===== src/rtl/freq_meter_pkg.sv =====
// Shared definitions for the frequency-meter datapath: period counter,
// period-to-frequency divider and display stages.
// Contents: data width W, DIVIDEND (microseconds per second), the divider
// iteration counter width CNT_W, the divider state encoding, and the
// divider result record.
package freq_meter_pkg;

  localparam int unsigned W        = 20;
  localparam int unsigned DIVIDEND = 1_000_000;
  localparam int unsigned CNT_W    = $clog2(W);

  typedef enum logic [1:0] {
    StIdle = 2'b00,
    StOp   = 2'b01,
    StDone = 2'b10
  } div_state_e;

  typedef struct packed {
    logic [W-1:0] freq;
    logic [W-1:0] rem;
    logic         err;
  } div_result_t;

endpackage


===== src/rtl/period_to_freq_if.sv =====
// Request/result bundle between the period counter (master) and the
// period-to-frequency divider (slave).
//   start     : conversion request, honoured only while ready=1
//   period    : divisor in microseconds
//   ready     : divider idle
//   done_tick : one-cycle pulse; freq/rem/div_err are valid from this cycle
//   freq, rem : quotient and remainder of DIVIDEND / period
//   div_err   : last conversion saw period == 0
interface period_to_freq_if;
  import freq_meter_pkg::*;

  logic         start;
  logic [W-1:0] period;
  logic         ready;
  logic         done_tick;
  logic [W-1:0] freq;
  logic [W-1:0] rem;
  logic         div_err;

  modport master (
    output start,
    output period,
    input  ready,
    input  done_tick,
    input  freq,
    input  rem,
    input  div_err
  );

  modport slave (
    input  start,
    input  period,
    output ready,
    output done_tick,
    output freq,
    output rem,
    output div_err
  );

endinterface


===== src/rtl/period_to_freq.sv =====
// Sequential restoring divider: freq = DIVIDEND / period, one quotient bit
// per clock.
// Ports:
//   clk   : system clock
//   rst_n : asynchronous active-low reset
//   bus   : slave side of period_to_freq_if (start/period in, ready,
//           done_tick, freq, rem, div_err out)
// A nonzero conversion takes W iterations after the accepting edge; a zero
// period short-circuits straight to DONE with freq all ones and div_err set.
// Results hold until the next DONE; they are not cleared by a new start.
module period_to_freq
  import freq_meter_pkg::*;
(
  input  logic                    clk,
  input  logic                    rst_n,
  period_to_freq_if.slave         bus
);

  // The quotient is loaded with DIVIDEND, so it must fit in W bits.
  if (DIVIDEND >= (64'd1 << W)) begin : g_dividend_check
    $error("DIVIDEND does not fit in W bits");
  end

  div_state_e       state_q, state_d;
  logic [W-1:0]     divisor_q, divisor_d;
  logic [W-1:0]     quot_q, quot_d;      // dividend bits shift out, quotient bits shift in
  logic [W:0]       part_q, part_d;      // partial remainder, one spare bit for the compare
  logic [CNT_W-1:0] cnt_q, cnt_d;
  div_result_t      res_q, res_d;

  logic [W:0]       r_shift;
  logic [W:0]       r_sub;
  logic             fits;
  logic [W-1:0]     quot_next;
  logic [W:0]       part_next;

  // Single restoring step.
  always_comb begin
    r_shift   = {part_q[W-1:0], quot_q[W-1]};
    r_sub     = r_shift - {1'b0, divisor_q};
    fits      = (r_shift >= {1'b0, divisor_q});
    part_next = fits ? r_sub : r_shift;
    quot_next = {quot_q[W-2:0], fits};
  end

  always_comb begin
    state_d   = state_q;
    divisor_d = divisor_q;
    quot_d    = quot_q;
    part_d    = part_q;
    cnt_d     = cnt_q;
    res_d     = res_q;

    unique case (state_q)
      StIdle: begin
        if (bus.start) begin
          divisor_d = bus.period;
          quot_d    = W'(DIVIDEND);
          part_d    = '0;
          cnt_d     = '0;
          if (bus.period == '0) begin
            res_d.freq = '1;
            res_d.rem  = '0;
            res_d.err  = 1'b1;
            state_d    = StDone;
          end else begin
            state_d = StOp;
          end
        end
      end

      StOp: begin
        part_d = part_next;
        quot_d = quot_next;
        cnt_d  = cnt_q + CNT_W'(1);
        if (cnt_q == CNT_W'(W - 1)) begin
          // Remainder is below the divisor, so the top bit is always zero.
          res_d.freq = quot_next;
          res_d.rem  = part_next[W-1:0];
          res_d.err  = 1'b0;
          state_d    = StDone;
        end
      end

      StDone: begin
        state_d = StIdle;
      end

      default: begin
        state_d = StIdle;
      end
    endcase
  end

  always_ff @(posedge clk or negedge rst_n) begin
    if (!rst_n) begin
      state_q   <= StIdle;
      divisor_q <= '0;
      quot_q    <= '0;
      part_q    <= '0;
      cnt_q     <= '0;
      res_q     <= '0;
    end else begin
      state_q   <= state_d;
      divisor_q <= divisor_d;
      quot_q    <= quot_d;
      part_q    <= part_d;
      cnt_q     <= cnt_d;
      res_q     <= res_d;
    end
  end

  assign bus.ready     = (state_q == StIdle);
  assign bus.done_tick = (state_q == StDone);
  assign bus.freq      = res_q.freq;
  assign bus.rem       = res_q.rem;
  assign bus.div_err   = res_q.err;

endmodule


===== src/flat_wrapper.sv =====
// flat-port wrapper written by rule: the top's interface ports become plain ports
module period_to_freq_flat import freq_meter_pkg::*;
  (clk, rst_n, bus_start, bus_period, bus_ready, bus_done_tick, bus_freq, bus_rem, bus_div_err);
  period_to_freq_if bus_i ();
  input  logic clk;
  input  logic rst_n;
  input wire logic [$bits(bus_i.start)-1:0] bus_start;
  input wire logic [$bits(bus_i.period)-1:0] bus_period;
  output wire logic [$bits(bus_i.ready)-1:0] bus_ready;
  output wire logic [$bits(bus_i.done_tick)-1:0] bus_done_tick;
  output wire logic [$bits(bus_i.freq)-1:0] bus_freq;
  output wire logic [$bits(bus_i.rem)-1:0] bus_rem;
  output wire logic [$bits(bus_i.div_err)-1:0] bus_div_err;
  assign bus_i.start = bus_start;
  assign bus_i.period = bus_period;
  assign bus_ready = bus_i.ready;
  assign bus_done_tick = bus_i.done_tick;
  assign bus_freq = bus_i.freq;
  assign bus_rem = bus_i.rem;
  assign bus_div_err = bus_i.div_err;
  period_to_freq u_core (.clk(clk), .rst_n(rst_n), .bus(bus_i));
endmodule

===== config.mk =====
export PLATFORM = asap7
export DESIGN_NAME = period_to_freq_flat
export DESIGN_NICKNAME = d
export VERILOG_FILES = /design/src/rtl/freq_meter_pkg.sv /design/src/rtl/period_to_freq_if.sv /design/src/rtl/period_to_freq.sv /design/src/flat_wrapper.sv
export SDC_FILE = /design/constraint.sdc
export NUM_CORES = 1
export LEC_CHECK = 0
export BUFFER_PORTS_ARGS = -buffer_cell BUFx2_ASAP7_75t_R
export CAP_MARGIN = 30
export CORE_ASPECT_RATIO = 0.8
export CORE_UTILIZATION = 45
export CORNER = TC
export CTS_CLUSTER_DIAMETER = 25
export DETAILED_ROUTE_END_ITERATION = 6
export PLACE_DENSITY_LB_ADDON = 0.15
export SYNTH_ARGS = -nofsm -noshare
export SYNTH_HDL_FRONTEND = slang
export SYNTH_SLANG_ARGS = --single-unit

===== constraint.sdc =====
# times in ps, capacitances in fF
create_clock -name clk -period 470 [get_ports clk]
set_input_delay 70.5 -clock clk [delete_from_list [all_inputs] [get_ports clk]]
set_output_delay 70.5 -clock clk [all_outputs]
set_load 1 [all_outputs]

==> impl_results.rst, run 1 <==
.. list-table::
   :header-rows: 1

   * - Metric
     - Value
   * - Status
     - finished, final reports clean
   * - Detail Route Antenna Nets
     - 0
   * - Type of the worst setup path
     - flop to flop
   * - Aggregate routed wire length
     - between 1500 and 2000 um
   * - Relative max-transition margin
     - 42.72%
   * - Power per cell area
     - roughly 19000 nW/um^2
   * - Die area
     - 268.9 sq um
   * - Hold-fix buffer count after cts
     - 0
   * - Placer's final routability congestion estimate
     - slightly below 0.6
   * - Switching power of the nets
     - 876.8 uW
   * - Post-route minimum period
     - 444.4 ps
   * - Gate count of the mapped netlist
     - 624
   * - Initial core utilization
     - ~46%
   * - Number of global-route vias before repair
     - 5765
   * - Arrival time reported for the critical path endpoint
     - about 500 ps
   * - Count of standard-cell rows
     - 47
   * - Routed length per instance
     - 2.159 um
   * - Number of synthesis warnings
     - 1
   * - Final net count
     - 813
   * - Fraction of final layout cells sized beyond drive strength 1
     - around 31%
   * - Chip Height
     - 14.87 um
   * - Kind of start point of the critical path
     - flop
   * - Via count
     - 6498
   * - Iteration-0 DRC Markers
     - between 100 and 150
   * - Total inserted antenna cells
     - 0
   * - Endpoints failing hold
     - 0
   * - Mapped cell area
     - 93.14 sq um
   * - Depth of the CTS H-tree
     - 3
   * - Clock latency on the worst-skew pair
     - 73 ps
   * - Clock network power share
     - 7.2%
   * - Peak supply drop
     - 6690 uV
   * - Maximum number of pins on one net before global-route repair
     - between 50 and 60
   * - Layout Skew
     - 7.558 ps
   * - Worst Hold Class
     - input pin to flop
   * - Critical Path Slowest Stage Cell
     - DFFASRHQNx1_ASAP7_75t_R
   * - TritonCTS clock tree
     - built
   * - Switching share of total power
     - a little over two fifths
   * - Residual DRC
     - 0
   * - Floorplan core area
     - 203.5 sq um
   * - Buffers added on ports
     - 65
   * - Global-route usage over all layers
     - 8.683%
   * - Unrepaired setup endpoints after global routing
     - false
   * - Largest fanout of any net on the critical path
     - 15
   * - Post-detailed-placement cell area
     - between 100 and 150 sq um
   * - Sink Count
     - 108
   * - Area of all placed cells without fillers
     - about 110 sq um
   * - Via-to-Cell Ratio
     - approximately 7.3
   * - Leakage Power
     - 66.46 nW
   * - Data required time of the critical path
     - 521 ps
   * - Count of state elements after synthesis
     - 108
   * - Number of buffers created by CTS
     - 9
   * - Number of non-filler instances in the completed layout
     - about 890
   * - Die width
     - 18.08 um
   * - Hold Slack
     - 13.73 ps
   * - Slew at the pin with the worst max-slew slack
     - 183.3 ps
   * - Sequential Power Share
     - 30.3%
   * - Clock transition at path regs
     - 35 ps
   * - First-pass GRT wire length
     - 2991 um
   * - Gate power share
     - between 60% and 70%
   * - # setup viols final
     - 0
   * - Period utilisation layout
     - between 90% and 100%
   * - Leftover overflow at the end of global routing
     - 0
   * - Cts repair resizes
     - 0
   * - Average footprint of a synthesized cell
     - 0.1493 sq um
   * - Number of iterations in the first detailed-routing pass
     - 4
   * - Share of the yosys chip area belonging to registers
     - 43.96%
   * - HPWL Detailed
     - 1427 um
   * - Worst-case clock buffer depth
     - 2
   * - Critical path capture point type
     - flop
   * - Yosys cell types
     - 42
   * - Max-slew violations
     - 0
   * - CP Cell Sequence
     - INVx1 -> AO22x1 -> AO32x1 -> AO222x2 -> AO21x2 -> NAND3x1 -> NAND2x1 -> OA211x2 -> AOI21x1
   * - Final TNS setup
     - 0 ps
   * - Area added between synthesis and finish
     - 13.85%
   * - Setup Fix Bufs, Post-CTS
     - 0
   * - Final standard cell utilization of the core
     - 52.10%
   * - Dpl cells
     - 872
   * - Maximum operating frequency
     - between 2000 and 2500 MHz
   * - Max_cap viols
     - 0
   * - Internal Power
     - 1.129 mW
   * - Num ports
     - 66
   * - Delay of the slowest critical-path stage
     - 92 ps
   * - Root Driver
     - BUFx4_ASAP7_75t_R
-- placed cells by master, fill, tap and decap left out, drive strengths merged, types with 26 or more instances in the layout --
| cell | n |
|---|---|
| DFFASRHQN | 108 |
| TIEHI | 108 |
| BUF | 90 |
| INV | 81 |
| AO21 | 49 |
| AND3 | 38 |
| AND2 | 37 |
| NAND2 | 35 |
| AOI21 | 28 |
| XNOR2 | 26 |
-- kinds of logic after synthesis --
logic type               Yosys count  synth area share [%]
buffers and inverters            111                 6.747
AND/OR/NAND/NOR                  163                 15.64
AO/OA/AOI/OAI                    196                 26.03
XOR/XNOR                          36                 6.230
flip-flops                       108                 43.96
other                              1               0.04696
adder cells (fa/ha/maj)            9                 1.346
-- synthesized netlist by cell type --
| cell type | instances | share of area [%] |
|---|---|---|
| AND2x2_ASAP7_75t_R | 36 | 3.4 |
| AND2x4_ASAP7_75t_R | 1 | 0.16 |
| AND3x1_ASAP7_75t_R | 38 | 3.6 |
| AND4x1_ASAP7_75t_R | 4 | 0.44 |
| AO211x2_ASAP7_75t_R | 2 | 0.50 |
| AO21x1_ASAP7_75t_R | 48 | 4.5 |
| AO21x2_ASAP7_75t_R | 1 | 0.11 |
| AO221x1_ASAP7_75t_R | 10 | 1.6 |
| AO222x2_ASAP7_75t_R | 1 | 0.19 |
| AO22x1_ASAP7_75t_R | 8 | 1.1 |
| AO31x2_ASAP7_75t_R | 2 | 0.50 |
| AO32x1_ASAP7_75t_R | 5 | 0.63 |
| AOI211x1_ASAP7_75t_R | 7 | 1.3 |
| AOI21x1_ASAP7_75t_R | 28 | 3.5 |
| AOI22x1_ASAP7_75t_R | 18 | 2.8 |
| BUFx2_ASAP7_75t_R | 20 | 1.6 |
| BUFx3_ASAP7_75t_R | 10 | 0.94 |
| BUFx4f_ASAP7_75t_R | 1 | 0.13 |
| BUFx6f_ASAP7_75t_R | 3 | 0.47 |
| DFFASRHQNx1_ASAP7_75t_R | 108 | 44 |
| FAx1_ASAP7_75t_R | 1 | 0.22 |
| INVx1_ASAP7_75t_R | 75 | 3.5 |
| INVx2_ASAP7_75t_R | 2 | 0.13 |
| MAJx2_ASAP7_75t_R | 8 | 1.1 |
| NAND2x1_ASAP7_75t_R | 35 | 3.3 |
| NAND3x1_ASAP7_75t_R | 1 | 0.17 |
| NOR2x1_ASAP7_75t_R | 17 | 1.6 |
| OA211x2_ASAP7_75t_R | 11 | 1.4 |
| OA21x2_ASAP7_75t_R | 22 | 2.4 |
| OA222x2_ASAP7_75t_R | 1 | 0.19 |
| OA22x2_ASAP7_75t_R | 7 | 1.1 |
| OA31x2_ASAP7_75t_R | 6 | 1.4 |
| OAI21x1_ASAP7_75t_R | 6 | 0.75 |
| OAI22x1_ASAP7_75t_R | 13 | 2.0 |
| OR2x2_ASAP7_75t_R | 16 | 1.5 |
| OR3x1_ASAP7_75t_R | 9 | 0.85 |
| OR4x1_ASAP7_75t_R | 4 | 0.44 |
| OR5x1_ASAP7_75t_R | 2 | 0.25 |
| TIEHIx1_ASAP7_75t_R | 1 | 0.047 |
| XNOR2x1_ASAP7_75t_R | 2 | 0.38 |
| XNOR2x2_ASAP7_75t_R | 24 | 4.1 |
| XOR2x2_ASAP7_75t_R | 10 | 1.7 |
-- cell type report --
type / instances / area (sq um)
fill: 1085 / 97.48
multi-input combinational: 404 / 45.87
sequential: 108 / 40.94
timing repair buffer: 81 / 6.386
tie: 108 / 4.724
inverter: 77 / 3.397
tap: 94 / 2.741
clock inverter: 6 / 1.064
clock buffer: 9 / 0.9185
-- metal layers --
layer / global-route usage [%] / vias up / wire length (um)
M1: - / 2363 / -
M2: 23.80 / 3654 / 860
M3: 14.65 / 446 / 816
M4: 2.988 / 35 / 209
M5: 1.656 / 0 / 30
M6: 0 / 0 / 0
M7: 0 / - / 0
-- worst paths after layout --
path                                                 start                               end  slack (ps)  cells past startpoint
setup / recovery              u_core.part_q[7]$_DFFE_PN0P_      u_core.part_q[1]$_DFFE_PN0P_          26                      9
hold / removal                              bus_period[16]  u_core.divisor_q[16]$_DFFE_PN0P_          14                      2
max in group asynchronous                            rst_n     u_core.part_q[11]$_DFFE_PN0P_         328                      2
hold reg to reg            u_core.bus.freq[13]$_DFFE_PN0P_   u_core.bus.freq[13]$_DFFE_PN0P_          56                      1
min in group asynchronous                            rst_n       u_core.cnt_q[3]$_DFFE_PN0P_          23                      1
setup reg to reg              u_core.part_q[7]$_DFFE_PN0P_      u_core.part_q[1]$_DFFE_PN0P_          26                      9
-- metrics by stage --
| stage | total power [mW] | setup WS [ps] |
|---|---|---|
| 6_report | 2.006 | 25.56 |
| 5_1_grt | 2.085 | 14.95 |
| 4_1_cts | 2.007 | 34.56 |
| 3_5_place_dp | 1.866 | 39.09 |
| 3_3_place_gp | 1.852 | 45.56 |
| 2_1_floorplan | 1.683 | 76.83 |
-- critical path: cells and delay by family, from the launching register on --
family,cells,cell delay (ps)
compound gates,6,219
buf+inv,1,26
flops,1,92
simple gates,2,83
-- power groups by stage --
stage,registers [mW],clock network [mW],logic [mW]
6_report,0.608,0.145,1.25
5_1_grt,0.618,0.156,1.31
4_1_cts,0.607,0.148,1.25
3_5_place_dp,0.616,0,1.25
3_3_place_gp,0.612,0,1.24
2_1_floorplan,0.577,0,1.11
-- registers in the layout, summed over array words and instances (netlist names) --
register            flops
u_core.bus.div_err      1
u_core.part_q          20
u_core.bus.rem         20
u_core.quot_q          20
u_core.divisor_q       20
u_core.cnt_q            5
u_core.state_q          2
u_core.bus.freq        20
(Power assumes the default switching activity.)
==> run 2: changes to the inputs <==
--- a/config.mk
+++ b/config.mk
@@ -5,6 +5,7 @@
 export SDC_FILE = /design/constraint.sdc
 export NUM_CORES = 1
 export LEC_CHECK = 0
+export ABC_AREA = 1
 export BUFFER_PORTS_ARGS = -buffer_cell BUFx2_ASAP7_75t_R
 export CAP_MARGIN = 30
 export CORE_ASPECT_RATIO = 0.8
@@ -13,6 +14,7 @@
 export CTS_CLUSTER_DIAMETER = 25
 export DETAILED_ROUTE_END_ITERATION = 6
 export PLACE_DENSITY_LB_ADDON = 0.15
+export SLEW_MARGIN = 10
 export SYNTH_ARGS = -nofsm -noshare
 export SYNTH_HDL_FRONTEND = slang
 export SYNTH_SLANG_ARGS = --single-unit
==> run 2 against run 1 <==
Effect of this change:
- cell area is 3.6% higher
- clock power about the same
- fmax rose by 8.1%
- critical path type unchanged
==> impl_results.rst, run 2 <==
.. list-table::
   :header-rows: 1

   * - Metric
     - Value
   * - Post-detailed-placement cell area
     - 107.8 sq um (+3.6%)
   * - Gate count of the mapped netlist
     - 719 (+15%)
   * - Clock latency on the worst-skew pair
     - 70 ps (-3 ps)
   * - Filler cell count in the final layout
     - 1177 (+8.5%)
   * - Post-route minimum period
     - 411.1 ps (-33.38 ps)
   * - M3 wirelength from detailed routing
     - 840 um (+2.9%)
   * - Slew at the pin with the worst max-slew slack
     - 243.3 ps (+59.97 ps)
   * - Number of global-route vias before repair
     - 6045 (+4.9%)
   * - Largest area contributor in the netlist
     - DFFASRHQNx1_ASAP7_75t_R
   * - Total inserted antenna cells
     - 0 (unchanged)
   * - Mapped cell area
     - 96.93 sq um (+4.1%)
   * - Via count
     - 6350 (-2.3%)
   * - Data required time of the critical path
     - 537 ps (+16 ps)
   * - Residual DRC
     - 0 (unchanged)
   * - Die width
     - 18.41 um (+1.8%)
   * - Aggregate routed wire length
     - 1846 um (-3.6%)
   * - Relative max-transition margin
     - 23.98% (-19 points)
   * - Most used DFF post-synth
     - DFFASRHQNx1_ASAP7_75t_R
   * - Layout Skew
     - 6.663 ps (-0.8944 ps)
   * - Amount of wire on M4 after detailed routing
     - 141 um (-33%)
   * - Unrepaired setup endpoints after global routing
     - false
   * - Buffers added on ports
     - 65 (unchanged)
   * - Via-to-Cell Ratio
     - 6.440 (-12%)
   * - Share of the yosys chip area belonging to registers
     - 42.24% (-1.7 points)
   * - Average footprint of a synthesized cell
     - 0.1348 sq um (-9.7%)
   * - Number of synthesis warnings
     - 1 (unchanged)
   * - Power per cell area
     - 17150 nW/um^2 (-9.3%)
   * - Depth of the CTS H-tree
     - 3 (unchanged)
   * - M2 wire length
     - 830 um (-3.5%)
   * - Worst-case clock buffer depth
     - 2 (unchanged)
   * - Maximum operating frequency
     - 2433 MHz (+8.1%)
   * - Count of standard-cell rows
     - 48 (+2.1%)
   * - Hold-fix buffer count after cts
     - 0 (unchanged)
   * - Count of state elements after synthesis
     - 108 (unchanged)
   * - Leftover overflow at the end of global routing
     - 0 (unchanged)
   * - Max-slew violations
     - 0 (unchanged)
   * - Routed length per instance
     - 1.872 um (-13%)
   * - Area of all placed cells without fillers
     - 109.9 sq um (+3.6%)
   * - TritonCTS clock tree
     - built
   * - Critical path capture point type
     - flop
   * - Floorplan core area
     - 212.1 sq um (+4.2%)
   * - Top cell types by occurrence after synthesis
     - INVx1_ASAP7_75t_R, DFFASRHQNx1_ASAP7_75t_R, NOR2x1_ASAP7_75t_R
   * - Clock transition at path regs
     - 33 ps (-2 ps)
   * - Fraction of final layout cells sized beyond drive strength 1
     - 18.31% (-13 points)
   * - First-pass GRT wire length
     - 3024 um (+1.1%)
   * - Commonest non-fill, non-tap cell in the layout
     - INVx1_ASAP7_75t_R
   * - Initial core utilization
     - 45.71% (-0.053 points)
   * - Iteration-0 DRC Markers
     - 144 (+16%)
   * - Commonest cells after routing, fill and taps aside
     - INVx1_ASAP7_75t_R, DFFASRHQNx1_ASAP7_75t_R, TIEHIx1_ASAP7_75t_R
   * - Endpoints failing hold
     - 0 (unchanged)
   * - Area share of the leading cell type in the synthesized netlist
     - 42.24% (-1.7 points)
   * - Placer's final routability congestion estimate
     - 0.5502 (-5.9%)
   * - Leading cell types by total area after synthesis
     - DFFASRHQNx1_ASAP7_75t_R, NOR2x1_ASAP7_75t_R, NAND2x1_ASAP7_75t_R
   * - Global-route usage over all layers
     - 8.365% (-0.32 points)
   * - Period utilisation layout
     - 87.46% (-7.1 points)
   * - Most frequently used cell type in the post-synthesis netlist
     - INVx1_ASAP7_75t_R
   * - Peak supply drop
     - 6021 uV (-10%)
   * - Yosys cell types
     - 38 (-9.5%)
   * - Num ports
     - 66 (unchanged)
   * - Async set-reset flop share out of synthesis
     - 100.0% (unchanged)
   * - Chip Height
     - 15.13 um (+1.7%)
   * - Final net count
     - 909 (+12%)
   * - Status
     - finished, final reports clean
   * - Detail Route Antenna Nets
     - 0 (unchanged)
   * - Leakage Power
     - 69.08 nW (+3.9%)
   * - # setup viols final
     - 0 (unchanged)
   * - Sink Count
     - 108 (unchanged)
   * - Final TNS setup
     - 0 ps (unchanged)
   * - HPWL Detailed
     - 1434 um (+0.52%)
   * - Number of buffers created by CTS
     - 9 (unchanged)
   * - Cts repair resizes
     - 0 (unchanged)
   * - Largest fanout of any net on the critical path
     - 41 (+26)
   * - Setup Fix Bufs, Post-CTS
     - 0 (unchanged)
   * - Kind of start point of the critical path
     - flop
   * - Die area
     - 278.4 sq um (+3.6%)
   * - Max_cap viols
     - 0 (unchanged)
   * - Root Driver
     - BUFx4_ASAP7_75t_R
   * - Number of iterations in the first detailed-routing pass
     - 4 (unchanged)
   * - Arrival time reported for the critical path endpoint
     - 478 ps (-18 ps)
   * - Worst Hold Class
     - input pin to flop
   * - Type of the worst setup path
     - flop to flop
   * - Area added between synthesis and finish
     - 13.39%
   * - Maximum number of pins on one net before global-route repair
     - 109 (+95%)
## run 2: cell types whose count changed after synthesis, sizes merged, moves of 10 or more
| cell | previous run | this run |
|---|---|---|
| OA211 | 11 | 0 |
| INV | 77 | 142 |
| XOR2 | 10 | 28 |
| NOR2 | 17 | 92 |
| AND2 | 37 | 7 |
| AO221 | 10 | 0 |
| OR2 | 16 | 5 |
| AOI21 | 28 | 49 |
| OAI21 | 6 | 43 |
| OA21 | 22 | 4 |
| NAND2 | 35 | 86 |
| XNOR2 | 26 | 9 |
| AND3 | 38 | 12 |
## run 2: worst paths after layout
path	start	to	slack (ps)	cells after the start
max	u_core.state_q[1]$_DFFE_PN0P_	u_core.bus.freq[0]$_DFFE_PN0P_	59	9
min	bus_period[17]	u_core.divisor_q[17]$_DFFE_PN0P_	18	2
max reg2reg	u_core.state_q[1]$_DFFE_PN0P_	u_core.bus.freq[0]$_DFFE_PN0P_	59	9
min reg2reg	u_core.quot_q[13]$_DFFE_PN0P_	u_core.quot_q[13]$_DFFE_PN0P_	55	1
max in group asynchronous	rst_n	u_core.divisor_q[12]$_DFFE_PN0P_	371	2
min in group asynchronous	rst_n	u_core.bus.freq[12]$_DFFE_PN0P_	24	2
## run 2: routing by layer
layer / GRT usage (%) / up-vias / part of all wire (%)
M1: - / 2480 / -
M2: 21.72 / 3556 / 45
M3: 15.44 / 274 / 46
M4: 2.367 / 40 / 7.6
M5: 1.563 / 0 / 1.8
M6: 0 / 0 / 0
M7: 0 / - / 0
## run 2: area by class of cell
| class | instances | area, sq um | share of cell area (%) |
|---|---|---|---|
| multi-input combinational | 441 | 47.12 | 42.88 |
| sequential | 108 | 40.94 | 37.25 |
| inverter | 142 | 6.430 | 5.850 |
| timing repair buffer | 75 | 5.803 | 5.280 |
| tie | 108 | 4.724 | 4.298 |
| tap | 96 | 2.799 | 2.547 |
| clock inverter | 6 | 1.094 | 0.9950 |
| clock buffer | 10 | 0.9914 | 0.9021 |
## run 2: worst max-delay path, cell delays in order (launching register included)
cell and delay, ps:
DFFASRHQNx1_ASAP7_75t_R 96, INVx1_ASAP7_75t_R 23, NOR2x1_ASAP7_75t_R 16, AO21x1_ASAP7_75t_R 37, BUFx3_ASAP7_75t_R 38, AND2x2_ASAP7_75t_R 44
NAND2x1_ASAP7_75t_R 28, BUFx6f_ASAP7_75t_R 38, NOR2x1_ASAP7_75t_R 32, AO21x1_ASAP7_75t_R 27
## run 2: power breakdown
| part | total, mW | switching, mW | internal, mW | leakage, nW |
|---|---|---|---|---|
| Sequential | 0.536 | 0.114 | 0.421 | 18.0 |
| Clock | 0.147 | 0.101 | 0.0461 | 2.00 |
| Combinational | 1.20 | 0.711 | 0.492 | 49.0 |
| Total | 1.89 | 0.926 | 0.959 | 69.1 |
## run 2: logic make-up (layout without fill, tap and decap cells)
logic type      count (synthesis)  after routing  synth area share (%)
simple gates                  233            233                 22.52
fa+ha+maj                       3              3                0.4813
buf+inv                       169            233                 9.100
other cells                     1            108               0.04513
flops                         108            108                 42.24
xor+xnor                       37             37                 6.137
compound gates                168            168                 19.48
## run 2: per-stage QoR
stage / cells / setup slack [ps] / hold WS, ps / total power [mW] / util, %
2_1_floorplan: 826 / 122.3 / 49.34 / 1.591 / -
3_3_place_gp: 970 / 71.80 / 55.80 / 1.743 / 50.85
3_5_place_dp: 970 / 66.18 / 56.24 / 1.753 / 50.85
4_1_cts: 986 / 75.05 / 15.51 / 1.898 / 51.83
5_1_grt: 986 / 56.02 / 11.92 / 1.972 / 51.83
6_report: 986 / 58.94 / 17.80 / 1.885 / 51.83
==> run 3: changes to the inputs <==
==> constraint.sdc (replaced) <==
# times in ps, capacitances in fF
create_clock -name clk -period 470 [get_ports clk]
set_input_delay 47 -clock clk [delete_from_list [all_inputs] [get_ports clk]]
set_output_delay 47 -clock clk [all_outputs]
set_load 1 [all_outputs]
==> run 3 against run 2 <==
Effect of this change:
- clock power increased by 6%
- utilization is 0.94 points higher
- routed wire length rose by 2.8%
- cell area is 1.8% higher
- global-route usage is 0.20 points higher
- cell count increased by 2.4%
- clock-buffer cell count fell by 1
==> impl_results.rst, run 3 (same netlist as run 2, synthesis figures left out) <==
.. list-table::
   :header-rows: 1

   * - Metric
     - Value
   * - Num ports
     - 66 (unchanged)
   * - Flip-flop and latch area
     - 40.94 sq um (unchanged)
   * - Number of buffers created by CTS
     - 9 (unchanged)
   * - Status
     - finished, final reports clean
   * - Gate power share
     - 63.7% (about the same)
   * - Global-route usage over all layers
     - 8.568% (+0.20 points)
   * - M3 Use GR
     - 16.49% (+1.1 points)
   * - Root Driver
     - BUFx4_ASAP7_75t_R
   * - Clock network power share
     - 8.2% (+0.4 points)
   * - Commonest non-fill, non-tap cell in the layout
     - INVx1_ASAP7_75t_R
   * - Total inserted antenna cells
     - 0 (unchanged)
   * - Worst-case clock buffer depth
     - 2 (unchanged)
   * - Via-to-Cell Ratio
     - 6.483 (+0.67%)
   * - Switching share of total power
     - 49.34% (+0.23 points)
   * - Via count
     - 6548 (+3.1%)
   * - Detail Route Antenna Nets
     - 0 (unchanged)
   * - First-pass GRT wire length
     - 3097 um (+2.4%)
   * - Residual DRC
     - 0 (unchanged)
   * - Critical path capture point type
     - flop
   * - TritonCTS clock tree
     - built
   * - Aggregate routed wire length
     - 1897 um (+2.8%)
   * - Leakage Power
     - 70.79 nW (+2.5%)
   * - Count of standard-cell rows
     - 48 (unchanged)
   * - Type of the worst setup path
     - flop to flop
   * - Worst Min Path Start
     - bus_period[15]
   * - Initial core utilization
     - 45.71% (unchanged)
   * - Slew at the pin with the worst max-slew slack
     - 177.7 ps (-65.53 ps)
   * - Number of iterations in the first detailed-routing pass
     - 4 (unchanged)
   * - Clock transition at path regs
     - 35 ps (+3 ps)
   * - Switching power of the nets
     - 936.5 uW (+1.2%)
   * - Internal Power
     - 961.5 uW (+0.23%)
   * - Area added between synthesis and finish
     - 15.43%
   * - Fraction of final layout cells sized beyond drive strength 1
     - 20.46% (+2.1 points)
   * - Die area
     - 278.4 sq um (unchanged)
   * - Depth of the CTS H-tree
     - 3 (unchanged)
   * - Final Power
     - 1.898 mW (+0.68%)
   * - Clock latency on the worst-skew pair
     - 71 ps (about the same)
   * - Number of global-route vias before repair
     - 6252 (+3.4%)
   * - Final TNS setup
     - 0 ps (unchanged)
   * - Period utilisation layout
     - 85.22% (-2.2 points)
   * - Number of non-filler instances in the completed layout
     - 1010 (+2.4%)
   * - Filler cell count in the final layout
     - 1166 (-0.93%)
   * - # setup viols final
     - 0 (unchanged)
   * - Data required time of the critical path
     - 537 ps (about the same)
   * - Endpoint, Worst Hold
     - u_core.divisor_q[15]$_DFFE_PN0P_
   * - M4 track demand over resource
     - 2.437% (+0.070 points)
   * - Kind of start point of the critical path
     - flop
   * - Cts repair resizes
     - 0 (unchanged)
   * - Hold-fix buffer count after cts
     - 22 (+22)
   * - Leftover overflow at the end of global routing
     - 0 (unchanged)
   * - Buffers added on ports
     - 65 (unchanged)
   * - Peak supply drop
     - 5393 uV (-10%)
   * - Final net count
     - 933 (+2.6%)
   * - Reg-to-reg critical path startpoint
     - u_core.state_q[0]$_DFFE_PN0P_
   * - Power per cell area
     - 16960 nW/um^2 (-1.1%)
   * - Floorplan core area
     - 212.1 sq um (unchanged)
   * - Register-to-Register Path Depth
     - 7 (-2)
   * - Setup Fix Bufs, Post-CTS
     - 0 (unchanged)
   * - Unrepaired setup endpoints after global routing
     - false
   * - Iteration-0 DRC Markers
     - 111 (-23%)
   * - Max_cap viols
     - 0 (unchanged)
   * - Routed length per instance
     - 1.878 um (+0.32%)
   * - Arrival time reported for the critical path endpoint
     - 467 ps (-11 ps)
   * - M2 routing resource usage after global routing
     - 21.19% (-0.53 points)
   * - Worst reg2reg path endpoint
     - u_core.bus.freq[0]$_DFFE_PN0P_
   * - HPWL Detailed
     - 1479 um (+3.2%)
   * - Worst Hold Class
     - input pin to flop
   * - Busiest grt layer
     - M2
   * - Relative max-transition margin
     - 44.45% (+20 points)
   * - Hold path cells
     - 3 (+1)
   * - Post-route minimum period
     - 400.5 ps (-10.53 ps)
   * - Placer's final routability congestion estimate
     - 0.5666 (+3.0%)
   * - Chip Height
     - 15.13 um (unchanged)
   * - Max-slew violations
     - 0 (unchanged)
   * - Combined area of the multi-input logic cells
     - 47.12 sq um (unchanged)
   * - Endpoints failing hold
     - 0 (unchanged)
   * - Maximum operating frequency
     - 2497 MHz (+2.6%)
   * - Largest fanout of any net on the critical path
     - 41 (unchanged)
   * - Reg-to-reg setup timing slack
     - 69 ps (+11 ps)
   * - Sink Count
     - 108 (unchanged)
   * - Maximum number of pins on one net before global-route repair
     - 47 (-57%)
   * - Commonest cells after routing, fill and taps aside
     - INVx1_ASAP7_75t_R, DFFASRHQNx1_ASAP7_75t_R, TIEHIx1_ASAP7_75t_R
   * - Layout Skew
     - 6.458 ps (-0.2053 ps)
   * - Dpl cells
     - 971 (+0.10%)
   * - Die width
     - 18.41 um (unchanged)
   * - Sequential Power Share
     - 28.1% (-0.3 points)
run 3: changes by cell type in the layout (fill, tap and decap cells not counted):
| cell | previous run | this run |
|---|---|---|
| INVx4_ASAP7_75t_R | 2 | 0 |
| INVx8_ASAP7_75t_R | 1 | 2 |
| CKINVDCx10_ASAP7_75t_R | 0 | 1 |
| BUFx3_ASAP7_75t_R | 8 | 11 |
| INVx5_ASAP7_75t_R | 3 | 2 |
| INVx3_ASAP7_75t_R | 2 | 3 |
| BUFx6f_ASAP7_75t_R | 3 | 1 |
| INVx6_ASAP7_75t_R | 0 | 1 |
| BUFx2_ASAP7_75t_R | 65 | 87 |
run 3: cell type report:
| type | instances | share of cell area, % |
|---|---|---|
| sequential | 108 | 36.59 |
| inverter | 142 | 5.747 |
| multi-input combinational | 441 | 42.12 |
| tie | 108 | 4.222 |
| clock inverter | 7 | 1.342 |
| tap | 96 | 2.502 |
| clock buffer | 9 | 0.8210 |
| timing repair buffer | 99 | 6.659 |
run 3: metrics by stage:
stage | util, % | cell area, sq um | hold slack [ps] | setup WS, ps
4_1_cts | 52.73 | 111.8 | 3.045 | 77.12
3_3_place_gp | 50.83 | 107.8 | 55.61 | 72.74
3_5_place_dp | 50.83 | 107.8 | 56.39 | 67.65
2_1_floorplan | - | 101.6 | 25.84 | 122.3
5_1_grt | 52.76 | 111.9 | 2.991 | 53.88
6_report | 52.76 | 111.9 | 8.129 | 69.47
run 3: how the worst max path moves through the flow:
stage / from / end / slack, ps
3_5_place_dp: bus_period[13] / u_core.bus.freq[0]$_DFFE_PN0P_ / 68
2_1_floorplan: u_core.part_q[8]$_DFFE_PN0P_ / u_core.bus.rem[11]$_DFFE_PN0P_ / 122
5_1_grt: u_core.state_q[0]$_DFFE_PN0P_ / u_core.bus.freq[0]$_DFFE_PN0P_ / 54
3_3_place_gp: bus_period[13] / u_core.bus.freq[0]$_DFFE_PN0P_ / 73
4_1_cts: u_core.divisor_q[6]$_DFFE_PN0P_ / u_core.bus.rem[7]$_DFFE_PN0P_ / 77
6_report: u_core.state_q[0]$_DFFE_PN0P_ / u_core.bus.freq[0]$_DFFE_PN0P_ / 69
run 3: power by group through the flow:
| stage | registers (mW) | logic, mW | clock network, mW |
|---|---|---|---|
| detailed placement | 0.543 | 1.21 | 0 |
| global route | 0.542 | 1.27 | 0.167 |
| CTS | 0.534 | 1.21 | 0.160 |
| floorplan | 0.522 | 1.07 | 0 |
| global placement | 0.541 | 1.20 | 0 |
| finish | 0.533 | 1.21 | 0.156 |
run 3: worst max-delay path, stage by stage, from the launching register on:
cell	delay [ps]
DFFASRHQNx1_ASAP7_75t_R	80
NOR2x1_ASAP7_75t_R	56
AO21x1_ASAP7_75t_R	38
AND2x2_ASAP7_75t_R	37
NAND2x1_ASAP7_75t_R	29
BUFx3_ASAP7_75t_R	63
NOR2x1_ASAP7_75t_R	34
AO21x1_ASAP7_75t_R	28
run 3: metal layers:
metal  wire length, um  share of wire, %
M6                   0                 0
M5                  42               2.2
M2                 781                41
M4                 175               9.2
M7                   0                 0
M3                 898                47
